File: config.mk
export PLATFORM = ihp-sg13g2
export DESIGN_NAME = demux1an_rr_param
export DESIGN_NICKNAME = d
export VERILOG_FILES = /design/src/rtl/demux1an_rr_param.sv
export SDC_FILE = /design/constraint.sdc
export NUM_CORES = 1
export LEC_CHECK = 0
export BUFFER_PORTS_ARGS = -buffer_cell sg13g2_buf_2
export CAP_MARGIN = 20
export CORE_ASPECT_RATIO = 1.5
export CORE_MARGIN = 20
export CORE_UTILIZATION = 29
export DETAILED_ROUTE_END_ITERATION = 6
export PLACE_DENSITY = 0.55
export SLEW_MARGIN = 10
export SYNTH_ARGS = -nofsm -noshare
export SYNTH_HDL_FRONTEND = slang
export SYNTH_SLANG_ARGS = --single-unit
File: constraint.sdc
create_clock -name clk_4f -period 2.1 [get_ports clk_4f]
set_input_delay 0.21 -clock clk_4f [delete_from_list [all_inputs] [get_ports clk_4f]]
set_output_delay 0.21 -clock clk_4f [all_outputs]
set_load 0.03 [all_outputs]
File: src/rtl/demux1an_rr_param.sv
// Round-robin 1-to-LANES word demultiplexer: collects words into per-lane holding
// registers and emits full groups, or idle-flushed partial groups, with per-lane valids.
module demux1an_rr_param #(
    parameter int WIDTH         = 8,
    parameter int LANES         = 4,
    parameter int FLUSH_PARTIAL = 1,
    parameter int IDLE_CYCLES   = 2
) (
    input  logic                       clk_4f,
    input  logic                       reset_L,
    input  logic                       sync_clear,
    input  logic                       valid_in,
    input  logic [WIDTH-1:0]           data_in,
    output logic [LANES*WIDTH-1:0]     data_out,
    output logic [LANES-1:0]           valid_out,
    output logic                       group_strobe,
    output logic                       partial,
    output logic [$clog2(LANES)-1:0]   lane_ptr
);

    localparam int PW = $clog2(LANES);
    localparam int IW = 4;
    localparam logic [PW-1:0] LAST_LANE = PW'(LANES - 1);
    localparam logic [IW-1:0] IDLE_MAX  = IW'(IDLE_CYCLES);
    localparam logic [IW-1:0] IDLE_PRE  = IW'(IDLE_CYCLES - 1);

    // valid_in qualifies data_in with no backpressure: every valid word is taken on the
    // edge it is presented, unless sync_clear is high in that cycle.
    logic [PW-1:0]                  ptr_q, ptr_d;
    logic [LANES-1:0]               fill_q, fill_d;
    logic [IW-1:0]                  idle_q, idle_d;
    logic [LANES-2:0][WIDTH-1:0]    shadow_q, shadow_d;
    logic [LANES*WIDTH-1:0]         data_out_q, data_out_d;
    logic [LANES-1:0]               valid_out_q, valid_out_d;
    logic                           strobe_q, strobe_d;
    logic                           partial_q, partial_d;

    logic                           full_emit;
    logic                           flush_emit;
    logic [IW-1:0]                  idle_next;

    assign full_emit  = valid_in && !sync_clear && (ptr_q == LAST_LANE);
    assign idle_next  = (idle_q == IDLE_MAX) ? idle_q : idle_q + 4'd1;
    // Flush only on the edge where the idle count first reaches its limit, so one per idle period.
    assign flush_emit = (FLUSH_PARTIAL != 0) && !sync_clear && !valid_in &&
                        (idle_q == IDLE_PRE) && (|fill_q);

    always_comb begin
        ptr_d       = ptr_q;
        fill_d      = fill_q;
        idle_d      = idle_q;
        shadow_d    = shadow_q;
        data_out_d  = data_out_q;
        valid_out_d = '0;
        strobe_d    = 1'b0;
        partial_d   = 1'b0;

        if (sync_clear) begin
            ptr_d  = '0;
            fill_d = '0;
            idle_d = '0;
        end else if (valid_in) begin
            idle_d = '0;
            if (full_emit) begin
                data_out_d  = {data_in, shadow_q};
                valid_out_d = '1;
                strobe_d    = 1'b1;
                ptr_d       = '0;
                fill_d      = '0;
            end else begin
                for (int k = 0; k < LANES - 1; k++) begin
                    if (ptr_q == PW'(k)) begin
                        shadow_d[k] = data_in;
                    end
                end
                fill_d[ptr_q] = 1'b1;
                ptr_d         = ptr_q + 1'b1;
            end
        end else begin
            idle_d = idle_next;
            if (flush_emit) begin
                data_out_d = '0;
                for (int k = 0; k < LANES - 1; k++) begin
                    if (fill_q[k]) begin
                        data_out_d[k*WIDTH +: WIDTH] = shadow_q[k];
                    end
                end
                valid_out_d = fill_q;
                strobe_d    = 1'b1;
                partial_d   = 1'b1;
                ptr_d       = '0;
                fill_d      = '0;
            end
        end
    end

    always_ff @(posedge clk_4f or negedge reset_L) begin
        if (!reset_L) begin
            ptr_q       <= '0;
            fill_q      <= '0;
            idle_q      <= '0;
            shadow_q    <= '0;
            data_out_q  <= '0;
            valid_out_q <= '0;
            strobe_q    <= 1'b0;
            partial_q   <= 1'b0;
        end else begin
            ptr_q       <= ptr_d;
            fill_q      <= fill_d;
            idle_q      <= idle_d;
            shadow_q    <= shadow_d;
            data_out_q  <= data_out_d;
            valid_out_q <= valid_out_d;
            strobe_q    <= strobe_d;
            partial_q   <= partial_d;
        end
    end

    assign data_out     = data_out_q;
    assign valid_out    = valid_out_q;
    assign group_strobe = strobe_q;
    assign partial      = partial_q;
    assign lane_ptr     = ptr_q;

endmodule

Word level (Yosys, flattened, before mapping)
Cells that the tools add are included.
Widths: inputs -> output; s select.
{"block": "word_totals", "regBits": 72, "input_bits": 12, "output_inout_bits": 40, "wordCells": 69}
{"block": "op_classes", "add_sub_neg": 2, "order_cmp": 2, "n_eq_ne": 7, "mux": 29, "bitwise": 3, "n_reduce_logical": 16}
{"operator": "$mux 32", "n": 3}
{"operator": "$mux 4", "n": 11}
{"operator": "$mux 8", "n": 3}
{"operator": "$reduce_and 4->1", "n": 3}
{"operator": "$mux 2", "n": 4}
{"operator": "$mux 1", "n": 7}
{"operator": "$logic_and 1x1->1", "n": 6}
{"operator": "$add 4x1->4 const B", "n": 1}
{"operator": "$eq 2x2->1 const B", "n": 2}
{"operator": "$eq 4x1->1 const B", "n": 1}
{"operator": "$eq 4x2->1 const B", "n": 1}
{"operator": "$or 4x4->4", "n": 1}
{"operator": "$reduce_or 4->1", "n": 1}
{"operator": "$lt 2x3->1 const B", "n": 1}
{"operator": "$ne 3x3->1 const B", "n": 1}
{"operator": "$reduce_and 3->1", "n": 1}
{"operator": "$reduce_bool 3->1", "n": 1}
{"operator": "$add 2x1->2 const B", "n": 1}
{"operator": "$demux 1 s2", "n": 1}
{"operator": "$eq 2x1->1 const B", "n": 1}
{"operator": "$ge 2x1->1 const B", "n": 1}
{"operator": "$logic_not 1->1", "n": 2}
{"operator": "$logic_not 2->1", "n": 1}
{"operator": "$ne 2x1->1 const B", "n": 1}
{"operator": "other kinds (2)", "n": 3}

Longest topological paths before layout
Gate-level depths: netlist of run 1.
{"block": "depth", "ltp_word": 8, "mapped_depth": 6, "mapped_depth_nobuf": 4}

Least setup slack after synthesis of run 1
Ideal clock, no wire load.
{"block": "synth_timing", "path_type": "register to register", "start": "register ptr_q[0], in the netlist lane_ptr[0]", "end": "register data_out_q[3], in the netlist data_out[3]", "setup_ns": 0.119, "arrival_ns": 1.005, "t_required_ns": 1.981, "path_slack_ns": 0.976, "path_stages_with_launch": 7, "path_buffers": 2, "synth_period_minus_slack_ns": 1.124, "path_cell_list": "dfrbpq_1 > buf_2 > nand2_1 > nor2_2 > buf_1 > nor3_1 > a21o_1"}
{"block": "synth_via", "elab_chain_len": 4}
{"element": "start, declared", "line_no": "29", "rtl": "logic [PW-1:0] ptr_q, ptr_d;"}
{"element": "start signal, assigned", "line_no": "108", "rtl": "ptr_q <= ptr_d;"}
{"element": "$eq 2x2->1", "line_no": "42", "rtl": "assign full_emit = valid_in && !sync_clear && (ptr_q == LAST_LANE);"}
{"element": "$logic_and 1x1->1", "line_no": "42"}
{"element": "$ne 2x1->1 (no line)"}
{"element": "$reduce_and 3->1 (no line)"}
{"element": "end signal, assigned", "line_no": "112", "rtl": "data_out_q <= data_out_d;"}
{"element": "end, declared", "line_no": "33", "rtl": "logic [LANES*WIDTH-1:0] data_out_q, data_out_d;"}
Every way passes these cells.
A chain may end at the register's enable or synchronous reset.

Worst setup path in the final report of run 1
{"block": "layout_timing", "start": "register idle_q[1]", "end": "register data_out_q[18], in the netlist data_out[18]"}
{"block": "layout_via", "elab_chain_len": 5}
{"element": "start, declared", "line_no": "31", "rtl": "logic [IW-1:0] idle_q, idle_d;"}
{"element": "start signal, assigned", "line_no": "110", "rtl": "idle_q <= idle_d;"}
{"element": "$eq 4x1->1", "line_no": "46", "rtl": "(idle_q == IDLE_PRE) && (|fill_q);"}
{"element": "$logic_and 1x1->1", "line_no": "45", "rtl": "assign flush_emit = (FLUSH_PARTIAL != 0) && !sync_clear && !valid_in &&"}
{"element": "$logic_and 1x1->1", "line_no": "46"}
{"element": "$reduce_bool 2->1 (no line)"}
{"element": "$reduce_and 3->1 (no line)"}
Every way passes these cells.

==> metrics.md, run 1 <==
| Metric | Value |
|---|---|
| Total CTS buffers | `17` |
| Input/output buffers | `51` |
| Fin nets | `about 360` |
| Leak | `approximately 0.76 µW` |
| Pwr dens | `about 680 mW/mm²` |
| Ant. Diodes | `0` |
| Status | `finished, violations left` |
| Pre-CTS setup slack | `around 0.63 ns` |
| Flops & latches, synth | `between 70 and 80` |
| Clock Sink Count | `72` |
| H-tree depth | `4` |
| Synth top cells by count | `72 x dfrbpq_1, 29 x inv_1, 28 x a21o_1` |
| Fill count | `~1100` |
| DR vias/cell | `5.968` |
| Ports | `52` |
| Cell variety after synth | `23` |
| Max Fclk | `between 0.7 and 0.8 GHz` |
| Post-CTS Hold Buffers | `0` |
| Min cycle time layout | `approximately 1.3 ns` |
| Synth Instances | `260` |
| Ratio of cells with drive above 1 in the final layout | `between 20% and 30%` |
| Worst skew pair latency | `~0.29 ns` |
| Top-area cell type share of the netlist area | `64.31%` |
| Initial drt markers | `95` |
| Worst setup SP type | `flop` |
| Clock Pin Slew Worst Setup and Hold Paths | `~0.030 ns` |
| Count leader, synth | `dfrbpq_1` |
| CP Max Fanout | `7` |
| Largest net degree at the start of global routing | `17` |
| Worst setup margin | `0.7552 ns` |
| RSZ-0062 raised after global routing | `no` |
| Pins over their fanout limit | `1` |
| Die Height | `roughly 210 µm` |
| Ys flop type | `dfrbpq_1` |
| Hold Fails Final Rpt | `0` |
| Area contributors post-synth | `dfrbpq_1 64%, mux2_1 8.3%, a21o_1 6.5%` |
| Post-Place Cells | `roughly 320` |
| Drt wl/cell | `approximately 30 µm` |
| Synthesis-to-finish area growth | `23.88%` |
| Failing checks | `max-fanout violations` |
| Drt pass-1 iters | `5` |
| Yosys warns | `1` |
| CTS tree | `built` |
| Max Cap Viol | `0` |
| GPL Wtd Cong | `roughly 0.51` |
| GRT Resource Usage Total | `between 4 and 5%` |
| Slew @ Worst Pin | `0.4048 ns` |
| Setup_tns | `0 ns` |
| Root Driver | `buf_8` |
| Cell Area, Synth | `~0.0055 mm²` |
| Setup bufs post-CTS | `0` |
| Net Count, Synth | `272` |
| Max clock buf depth | `2` |
| Die ar. | `0.03174 mm²` |
| Die Wd | `approximately 150 µm` |
| Tap Count | `0` |
| Layout Skew | `roughly 0.0051 ns` |
| Flop-to-flop setup slack | `roughly 0.76 ns` |
| Relative slew slack | `a little over four fifths` |
| Setup violators final | `0` |
| Fin. max-slew vios | `0` |
| Peak VDD IR | `between 6 and 7 mV` |
| Initial antenna violation count | `0` |
| Remaining DRCs | `0` |
| FP Rows | `43` |
| Seq/Total Area, Yosys | `between 60% and 70%` |
| Crit Path Category | `flop to flop` |
| Crit. End Element | `flop` |
| Number of global-route vias before repair | `2264` |
| Routed WL | `10320 µm` |
| First-pass GRT wire length | `between 15000 and 20000 µm` |
| Core Box Area | `around 0.018 mm²` |
| Antenna Nets Post-Route | `0` |
| Starting Density | `slightly above 30%` |
| Synth area leader | `dfrbpq_1` |
| Worst path arrival time | `~1.5 ns` |
| Gr ovfl total | `0` |
| Final Non-Filler Cells | `about 350` |
| Post-DP HPWL | `between 7000 and 8000 µm` |
| Final period utilization | `~64%` |
| Hold Crit Class | `primary input to flop` |
| Syn Area/Cell | `about 21 µm²` |
| DR vias | `2083` |
| Post-cts gate resize count | `0` |
| Critical Path RT | `about 2.3 ns` |
==> stage by stage <==
stage | power (µW) | util (%) | hold WS (ns) | cell area [µm²]
after floorplan | 2778 | - | 0.2627 | 5485
after global placement | 3026 | 33.02 | 0.2842 | 6002
after detailed placement | 3033 | 33.02 | 0.2871 | 6002
after CTS | 4663 | 37.38 | 0.07746 | 6795
after global routing | 4783 | 37.38 | 0.08710 | 6795
final | 4613 | 37.38 | 0.08550 | 6795
==> worst max-delay path, stage by stage (launching register included) <==
cell      delay [ns]
dfrbpq_1        0.20
nand2b_1        0.21
nor4_2          0.35
buf_1           0.26
nor3_1          0.09
a21o_1          0.11
==> sequential cells by signal, summed over array words and instances (netlist names) <==
name / flops
data_out: 32
shadow_q: 24
group_strobe: 1
valid_out: 4
partial: 1
lane_ptr: 2
fill_q: 4
idle_q: 4
==> path summary, 6_finish.rpt <==
path	startpoint	to	depth (start not counted)
setup / recovery	idle_q[1]	data_out[18]	5
hold / removal	sync_clear	lane_ptr[0]	2
setup reg to reg	idle_q[1]	data_out[18]	5
hold reg to reg	data_out[28]	data_out[28]	2
max in group asynchronous	reset_L	data_out[11]	4
min in group asynchronous	reset_L	shadow_q[16]	1
==> cells by family after synthesis <==
kind of cell	Yosys count	share of synthesized area (%)
DFF	72	64.31
and+or+nand+nor	71	11.61
AOI/OAI and AO/OA	46	9.493
buffers and inverters	43	5.524
muxes	25	8.270
xor gates and xnor gates	3	0.7939
==> cell usage in the layout (no fill, tap or decap), drive strengths merged, types with 3 or more instances in the layout <==
| master | n |
|---|---|
| buf | 95 |
| dfrbpq | 72 |
| inv | 37 |
| nor3 | 29 |
| a21o | 28 |
| mux2 | 25 |
| nand2 | 19 |
| o21ai | 14 |
| nor2 | 8 |
| or2 | 4 |
| nand2b | 4 |
| a21oi | 3 |
| xor2 | 3 |
| nor4 | 3 |
==> where the power goes <==
| part | switching, µW | internal, µW | total [µW] |
|---|---|---|---|
| clock | 461 | 1150 | 1610 |
| sequential | 103 | 2270 | 2370 |
| combinational | 350 | 278 | 627 |
==> per-layer routing <==
metal / vias up / wire [µm] / track usage (%)
Metal1: 1103 / - / -
Metal3: 15 / 4131 / 6.589
Metal5: - / 0 / 0
Metal4: 0 / 42 / 0
Metal2: 965 / 6145 / 13.36
==> area by class of cell <==
class,count,area [µm²],area share [%]
inverters,29,157.9,2.323
flip-flops and latches,72,3527,51.91
repair buffers,78,662.3,9.746
multi-input cells,145,1655,24.35
clock buffers,17,749.3,11.03
clock inverters,8,43.55,0.6409
(Power assumes the default switching activity.)
==> inputs of run 2 (changes only) <==
--- a/config.mk
+++ b/config.mk
@@ -5,13 +5,14 @@
 export SDC_FILE = /design/constraint.sdc
 export NUM_CORES = 1
 export LEC_CHECK = 0
+export ABC_AREA = 1
 export BUFFER_PORTS_ARGS = -buffer_cell sg13g2_buf_2
 export CAP_MARGIN = 20
 export CORE_ASPECT_RATIO = 1.5
 export CORE_MARGIN = 20
 export CORE_UTILIZATION = 29
 export DETAILED_ROUTE_END_ITERATION = 6
-export PLACE_DENSITY = 0.55
+export PLACE_DENSITY = 0.57
 export SLEW_MARGIN = 10
 export SYNTH_ARGS = -nofsm -noshare
 export SYNTH_HDL_FRONTEND = slang
==> constraint.sdc (replaced) <==
create_clock -name clk_4f -period 1.2 [get_ports clk_4f]
set_input_delay 0.12 -clock clk_4f [delete_from_list [all_inputs] [get_ports clk_4f]]
set_output_delay 0.12 -clock clk_4f [all_outputs]
set_load 0.03 [all_outputs]
==> metrics.md, run 2 <==
| Metric | Value |
|---|---|
| Cell Chain, Critical Path | `inv_1 > nand2_1 > nor2_1 > nand3_1 > buf_2 > buf_1 > o21ai_1` |
| Fin nets | `452 (+27%)` |
| Max Fclk | `0.9543 GHz (+28%)` |
| Synth area leader | `dfrbpq_1` |
| Synthesis-to-finish area growth | `26.25%` |
| Post-CTS Hold Buffers | `0 (unchanged)` |
| Ant. Diodes | `0 (unchanged)` |
| CTS tree | `built` |
| Largest register FFs | `32 (unchanged)` |
| Antenna Nets Post-Route | `0 (unchanged)` |
| Peak VDD IR | `9.832 mV (+47%)` |
| Final period utilization | `87.33% (+23 points)` |
| Post-cts gate resize count | `0 (unchanged)` |
| Failing checks | `max-fanout violations` |
| Setup violators final | `0 (unchanged)` |
| Initial drt markers | `68 (-28%)` |
| Max Cap Viol | `0 (unchanged)` |
| Syn Area/Cell | `16.71 µm² (-21%)` |
| FP Rows | `44 (+2.3%)` |
| Die Height | `211.9 µm (+1.7%)` |
| Relative slew slack | `83.97% (+0.11 points)` |
| Setup_tns | `0 ns (unchanged)` |
| Starting Density | `30.08% (-0.092 points)` |
| Input/output buffers | `51 (unchanged)` |
| Setup bufs post-CTS | `0 (unchanged)` |
| Min cycle time layout | `1.048 ns (-0.2969 ns)` |
| Layout Skew | `0.01243 ns (+0.007302 ns)` |
| CP Max Fanout | `8 (+1)` |
| Clock Pin Slew Worst Setup and Hold Paths | `0.03 ns (about the same)` |
| Commonest cells after routing, fill and taps aside | `107 x nand2_1, 72 x dfrbpq_1, 58 x buf_2, 41 x nand3_1, 35 x inv_1` |
| Ratio of cells with drive above 1 in the final layout | `19.28% (-1.9 points)` |
| H-tree depth | `4 (unchanged)` |
| Net Count, Synth | `354 (+30%)` |
| Fin. max-slew vios | `0 (unchanged)` |
| GPL Wtd Cong | `0.5125 (+0.27%)` |
| Ys flop type | `dfrbpq_1` |
| Core Box Area | `0.01900 mm² (+4.5%)` |
| Yosys warns | `1 (unchanged)` |
| Crit Path Category | `flop to flop` |
| Slew @ Worst Pin | `0.4020 ns (-0.002846 ns)` |
| Cell variety after synth | `19 (-17%)` |
| Total CTS buffers | `17 (unchanged)` |
| Gr ovfl total | `0 (unchanged)` |
| Worst skew pair latency | `0.30 ns (about the same)` |
| Critical Path RT | `1.36 ns (-0.92 ns)` |
| CP max stage delay | `0.18 ns (-0.17 ns)` |
| Drt wl/cell | `25.05 µm (-15%)` |
| Leak | `0.7757 µW (+2.7%)` |
| Max clock buf depth | `2 (unchanged)` |
| Pwr dens | `1071 mW/mm² (+58%)` |
| Drt pass-1 iters | `4 (-1)` |
| Number of global-route vias before repair | `2656 (+17%)` |
| Top-area cell type share of the netlist area | `61.71% (-2.6 points)` |
| DR vias | `2509 (+20%)` |
| Worst setup SP type | `flop` |
| Root Driver | `buf_8` |
| Critical path's top delay family | `buffers and inverters` |
| Synth Instances | `342 (+32%)` |
| Initial antenna violation count | `0 (unchanged)` |
| First-pass GRT wire length | `17410 µm (+7.8%)` |
| Largest net degree at the start of global routing | `17 (unchanged)` |
| Slowest cell on crit path | `dfrbpq_1` |
| Ports | `52 (unchanged)` |
| Count leader, synth | `nand2_1` |
| Pins over their fanout limit | `1 (unchanged)` |
| Status | `finished, violations left` |
| Area contributors post-synth | `dfrbpq_1 62%, nand2_1 14%, nand3_1 6.5%` |
| Post-DP HPWL | `8648 µm (+11%)` |
| WP buf/inv | `3 (+2)` |
| RSZ-0062 raised after global routing | `no` |
| Worst path arrival time | `1.20 ns (-0.32 ns)` |
| Tap Count | `0 (unchanged)` |
| Hold Crit Class | `primary input to asynchronous set/reset pin` |
| Seq/Total Area, Yosys | `61.71% (-2.6 points)` |
| Most common cell after layout, fill and taps aside | `nand2_1` |
| Crit. End Element | `flop` |
| Flops & latches, synth | `72 (unchanged)` |
| Die Wd | `154.6 µm (+1.5%)` |
| Clock Sink Count | `72 (unchanged)` |
| Synth top cells by count | `107 x nand2_1, 72 x dfrbpq_1, 41 x nand3_1` |
| Fill count | `1236 (+9.2%)` |
| Die ar. | `0.03277 mm² (+3.2%)` |
| DR vias/cell | `5.626 (-5.7%)` |
| Cell Area, Synth | `0.005715 mm² (+4.2%)` |
| Remaining DRCs | `0 (unchanged)` |
| Final hold slack | `0.03347 ns (-0.05202 ns)` |
| Routed WL | `11170 µm (+8.3%)` |
| GRT Resource Usage Total | `4.875% (+0.12 points)` |
| Hold Fails Final Rpt | `0 (unchanged)` |
## run 2: cell count changes after synthesis, moves of 4 or more
cell / change
nand2_1: +88
o21ai_1: +18
or2_1: -4
mux2_1: -25
nor2b_1: +24
a21o_1: -28
nand3_1: +39
nor3_1: -26
## run 2: kinds of logic after synthesis
kind of cell	Yosys count	synth area share, %
AO/OA/AOI/OAI	34	5.397
XOR/XNOR	1	0.2540
buffers and inverters	44	5.746
flip-flops	72	61.71
AND/OR/NAND/NOR	191	26.89
## run 2: report_power, final
part / internal [µW] / switching (µW)
logic: 370 / 521
registers: 3860 / 152
clock network: 2010 / 809
total: 6240 / 1480
## run 2: cell type report
class                   count  area, µm²  area share [%]
flip-flops and latches     72       3527           48.88
multi-input cells         226       1860           25.77
repair buffers             96      889.1           12.32
clock buffers              17      749.3           10.38
inverters                  27      147.0           2.037
clock inverters             8      43.55          0.6035
## run 2: worst paths after layout
path	endpoint	start	slack (ns)	depth (start not counted)
worst max-delay path	valid_out[3]	idle_q[1]	0.15	7
worst min-delay path	group_strobe	reset_L	0.03	1
worst max register to register	valid_out[3]	idle_q[1]	0.15	7
worst min register to register	shadow_q[10]	shadow_q[10]	0.29	2
max in group asynchronous	shadow_q[6]	reset_L	0.76	3
min in group clk_4f	data_out[24]	data_in[0]	0.06	5
## run 2: routing by layer
layer	share of wire, %	wire (µm)	vias up	GRT usage [%]
Metal1	-	-	1353	-
Metal2	56	6208	1140	12.32
Metal3	44	4913	16	7.709
Metal4	0.46	51	0	0
Metal5	0	0	-	0
## run 2: metrics by stage
| step | worst slack (ns) | utilization (%) | cell area (µm²) | std cells | total power (µW) |
|---|---|---|---|---|---|
| 3_5_place_dp | 0.1108 | 33.80 | 6423 | 421 | 4950 |
| 3_3_place_gp | 0.1244 | 33.80 | 6423 | 421 | 4938 |
| 6_report | 0.1521 | 37.98 | 7216 | 446 | 7725 |
| 2_1_floorplan | 0.2635 | - | 5715 | 342 | 4573 |
| 5_1_grt | 0.0005409 | 37.98 | 7216 | 446 | 8002 |
| 4_1_cts | 0.1512 | 37.98 | 7216 | 446 | 7798 |
==> inputs of run 3 (changes only) <==
--- a/config.mk
+++ b/config.mk
@@ -5,7 +5,6 @@
 export SDC_FILE = /design/constraint.sdc
 export NUM_CORES = 1
 export LEC_CHECK = 0
-export ABC_AREA = 1
 export BUFFER_PORTS_ARGS = -buffer_cell sg13g2_buf_2
 export CAP_MARGIN = 20
 export CORE_ASPECT_RATIO = 1.5
==> metrics.md, run 3 (synthesized netlist as in run 1, its figures left out) <==
| Metric | Value |
|---|---|
| Setup_tns | `0 ns (unchanged)` |
| Layout Skew | `0.004394 ns (-0.008033 ns)` |
| Metal4 wire len | `68 µm (+33%)` |
| Pwr dens | `1150 mW/mm² (+7.5%)` |
| Ant. Diodes | `0 (unchanged)` |
| Commonest cells after routing, fill and taps aside | `72 x dfrbpq_1, 61 x buf_2, 37 x inv_1, 27 x nor3_1, 27 x a21o_1` |
| R2r startpoint | `fill_q[0]` |
| Synthesis-to-finish area growth | `28.12%` |
| CP max stage delay | `0.36 ns (+0.18 ns)` |
| Setup bufs post-CTS | `0 (unchanged)` |
| Hold Crit Class | `primary input to flop` |
| Max Cap Viol | `0 (unchanged)` |
| GPL Wtd Cong | `0.5159 (+0.66%)` |
| Relative slew slack | `90.23% (+6.3 points)` |
| Reg area | `0.003527 mm² (unchanged)` |
| Fill count | `1140 (-7.8%)` |
| Setup violators final | `0 (unchanged)` |
| Gr ovfl total | `0 (unchanged)` |
| Die Wd | `152.3 µm (-1.5%)` |
| Number of global-route vias before repair | `2318 (-13%)` |
| Max Fclk | `0.8687 GHz (-9.0%)` |
| Cell mode on critical path | `buf_2` |
| Tap Count | `0 (unchanged)` |
| Largest register FFs | `32 (unchanged)` |
| Root Driver | `buf_8` |
| CTS tree | `built` |
| Max clock buf depth | `2 (unchanged)` |
| Critical Path RT | `1.38 ns (+0.02 ns)` |
| Routed WL | `10480 µm (-6.2%)` |
| Routed Metal3 length | `4147 µm (-16%)` |
| Slew @ Worst Pin | `0.2451 ns (-0.1569 ns)` |
| Antenna Nets Post-Route | `0 (unchanged)` |
| Drt pass-1 iters | `4 (unchanged)` |
| Fin nets | `368 (-19%)` |
| RSZ-0062 raised after global routing | `no` |
| Multi-input logic area | `0.001657 mm² (-11%)` |
| Hold Path Origin | `data_in[7]` |
| Pwr Total | `8085 µW (+4.7%)` |
| CP Max Fanout | `8 (unchanged)` |
| Status | `finished, violations left` |
| Initial antenna violation count | `0 (unchanged)` |
| Ratio of cells with drive above 1 in the final layout | `25.14% (+5.9 points)` |
| R2R cell count | `6 (-1)` |
| Cell Chain, Critical Path | `dlygate4sd3_1 > buf_2 > or2_1 > nor4_2 > buf_8 > buf_2 > nor3_1 > a21o_1` |
| Worst setup SP type | `primary input` |
| Remaining DRCs | `0 (unchanged)` |
| Failing checks | `max-fanout violations` |
| Crit Path Category | `primary input to flop` |
| Final period utilization | `95.92% (+8.6 points)` |
| Fin. max-slew vios | `0 (unchanged)` |
| Crit. End Element | `flop` |
| Die Height | `208.4 µm (-1.7%)` |
| Largest net degree at the start of global routing | `17 (unchanged)` |
| Input/output buffers | `51 (unchanged)` |
| Worst path arrival time | `1.33 ns (+0.13 ns)` |
| Min cycle time layout | `1.151 ns (+0.1032 ns)` |
| GRT Resource Usage Total | `4.803% (-0.072 points)` |
| WL Metal2 | `6265 µm (+0.92%)` |
| Die ar. | `0.03174 mm² (-3.1%)` |
| Post-DP HPWL | `8158 µm (-5.7%)` |
| Total CTS buffers | `17 (unchanged)` |
| Slowest cell on crit path | `dlygate4sd3_1` |
| Clock Sink Count | `72 (unchanged)` |
| Worst Hold Path EP | `data_out[31]` |
| FP Rows | `43 (-2.3%)` |
| Ports | `52 (unchanged)` |
| Reg2reg end | `data_out[3]` |
| Peak VDD IR | `28.68 mV (+190%)` |
| H-tree depth | `4 (unchanged)` |
| DR vias | `2091 (-17%)` |
| Pins over their fanout limit | `1 (unchanged)` |
| Hold path depth | `3` |
| Starting Density | `30.17% (+0.092 points)` |
| Clock Pin Slew Worst Setup and Hold Paths | `0.03 ns (about the same)` |
| Most common cell after layout, fill and taps aside | `dfrbpq_1` |
| DR vias/cell | `5.776 (+2.7%)` |
| Hold Fails Final Rpt | `0 (unchanged)` |
| First-pass GRT wire length | `16210 µm (-6.9%)` |
| Flop-to-flop setup slack | `0.11 ns (-0.04 ns)` |
| Worst skew pair latency | `0.29 ns (about the same)` |
| Leak | `0.7435 µW (-4.1%)` |
| CP startpoint | `sync_clear` |
| Core Box Area | `0.01818 mm² (-4.3%)` |
| Drt wl/cell | `28.95 µm (+16%)` |
| Initial drt markers | `124 (+82%)` |
==> run 3: metal layers <==
layer   part of all wire [%]  vias up  track usage, %
Metal3                    40       17           6.622
Metal1                     -     1129               -
Metal4                  0.65        0               0
Metal5                     0        -               0
Metal2                    60      945           13.54
==> run 3: what timing repair did <==
item / in CTS / in global routing
hold buffers: 1 / 0
endpoints found under the setup margin: 0 / 16
hold endpoints to repair: 4 / 0
resized for setup: 0 / 3
==> run 3: critical path, delay by kind of cell <==
kind                   cells  cell delay [ns]
buffers and inverters      4             0.72
and+or+nand+nor            3             0.38
AOI/OAI and AO/OA          1             0.10
==> run 3: final cells by class <==
type	count	area share (%)
flip-flops and latches	72	50.19
multi-input cells	145	23.57
inverters	29	2.246
repair buffers	91	12.70
clock buffers	17	10.66
clock inverters	8	0.6197
==> run 3: worst max path at each step <==
| stage | slack, ns | cells past startpoint | endpoint |
|---|---|---|---|
| after global routing | 0.002 | 7 | shadow_q[18] |
| after floorplan | 0.08 | 6 | data_out[3] |
| final | 0.05 | 8 | data_out[0] |
| after CTS | 0.03 | 8 | data_out[21] |
| after global placement | 0.11 | 7 | data_out[23] |
| after detailed placement | 0.1 | 7 | data_out[17] |
==> run 3: power by group <==
group / internal [µW] / switching, µW
Sequential: 3980 / 180
Clock: 2010 / 800
Combinational: 499 / 618
Total: 6490 / 1600
==> run 3: through the flow <==
step | worst slack (ns) | hold WS, ns | utilization [%] | cells | cell area [µm²]
after global placement | 0.1084 | 0.2825 | 34.16 | 336 | 6209
final | 0.04891 | 0.03344 | 38.66 | 362 | 7027
after floorplan | 0.07633 | 0.1727 | - | 260 | 5485
after global routing | 0.001622 | 0.02485 | 38.66 | 362 | 7027
after CTS | 0.02770 | 0.02545 | 38.61 | 362 | 7018
after detailed placement | 0.09731 | 0.2930 | 34.16 | 336 | 6209
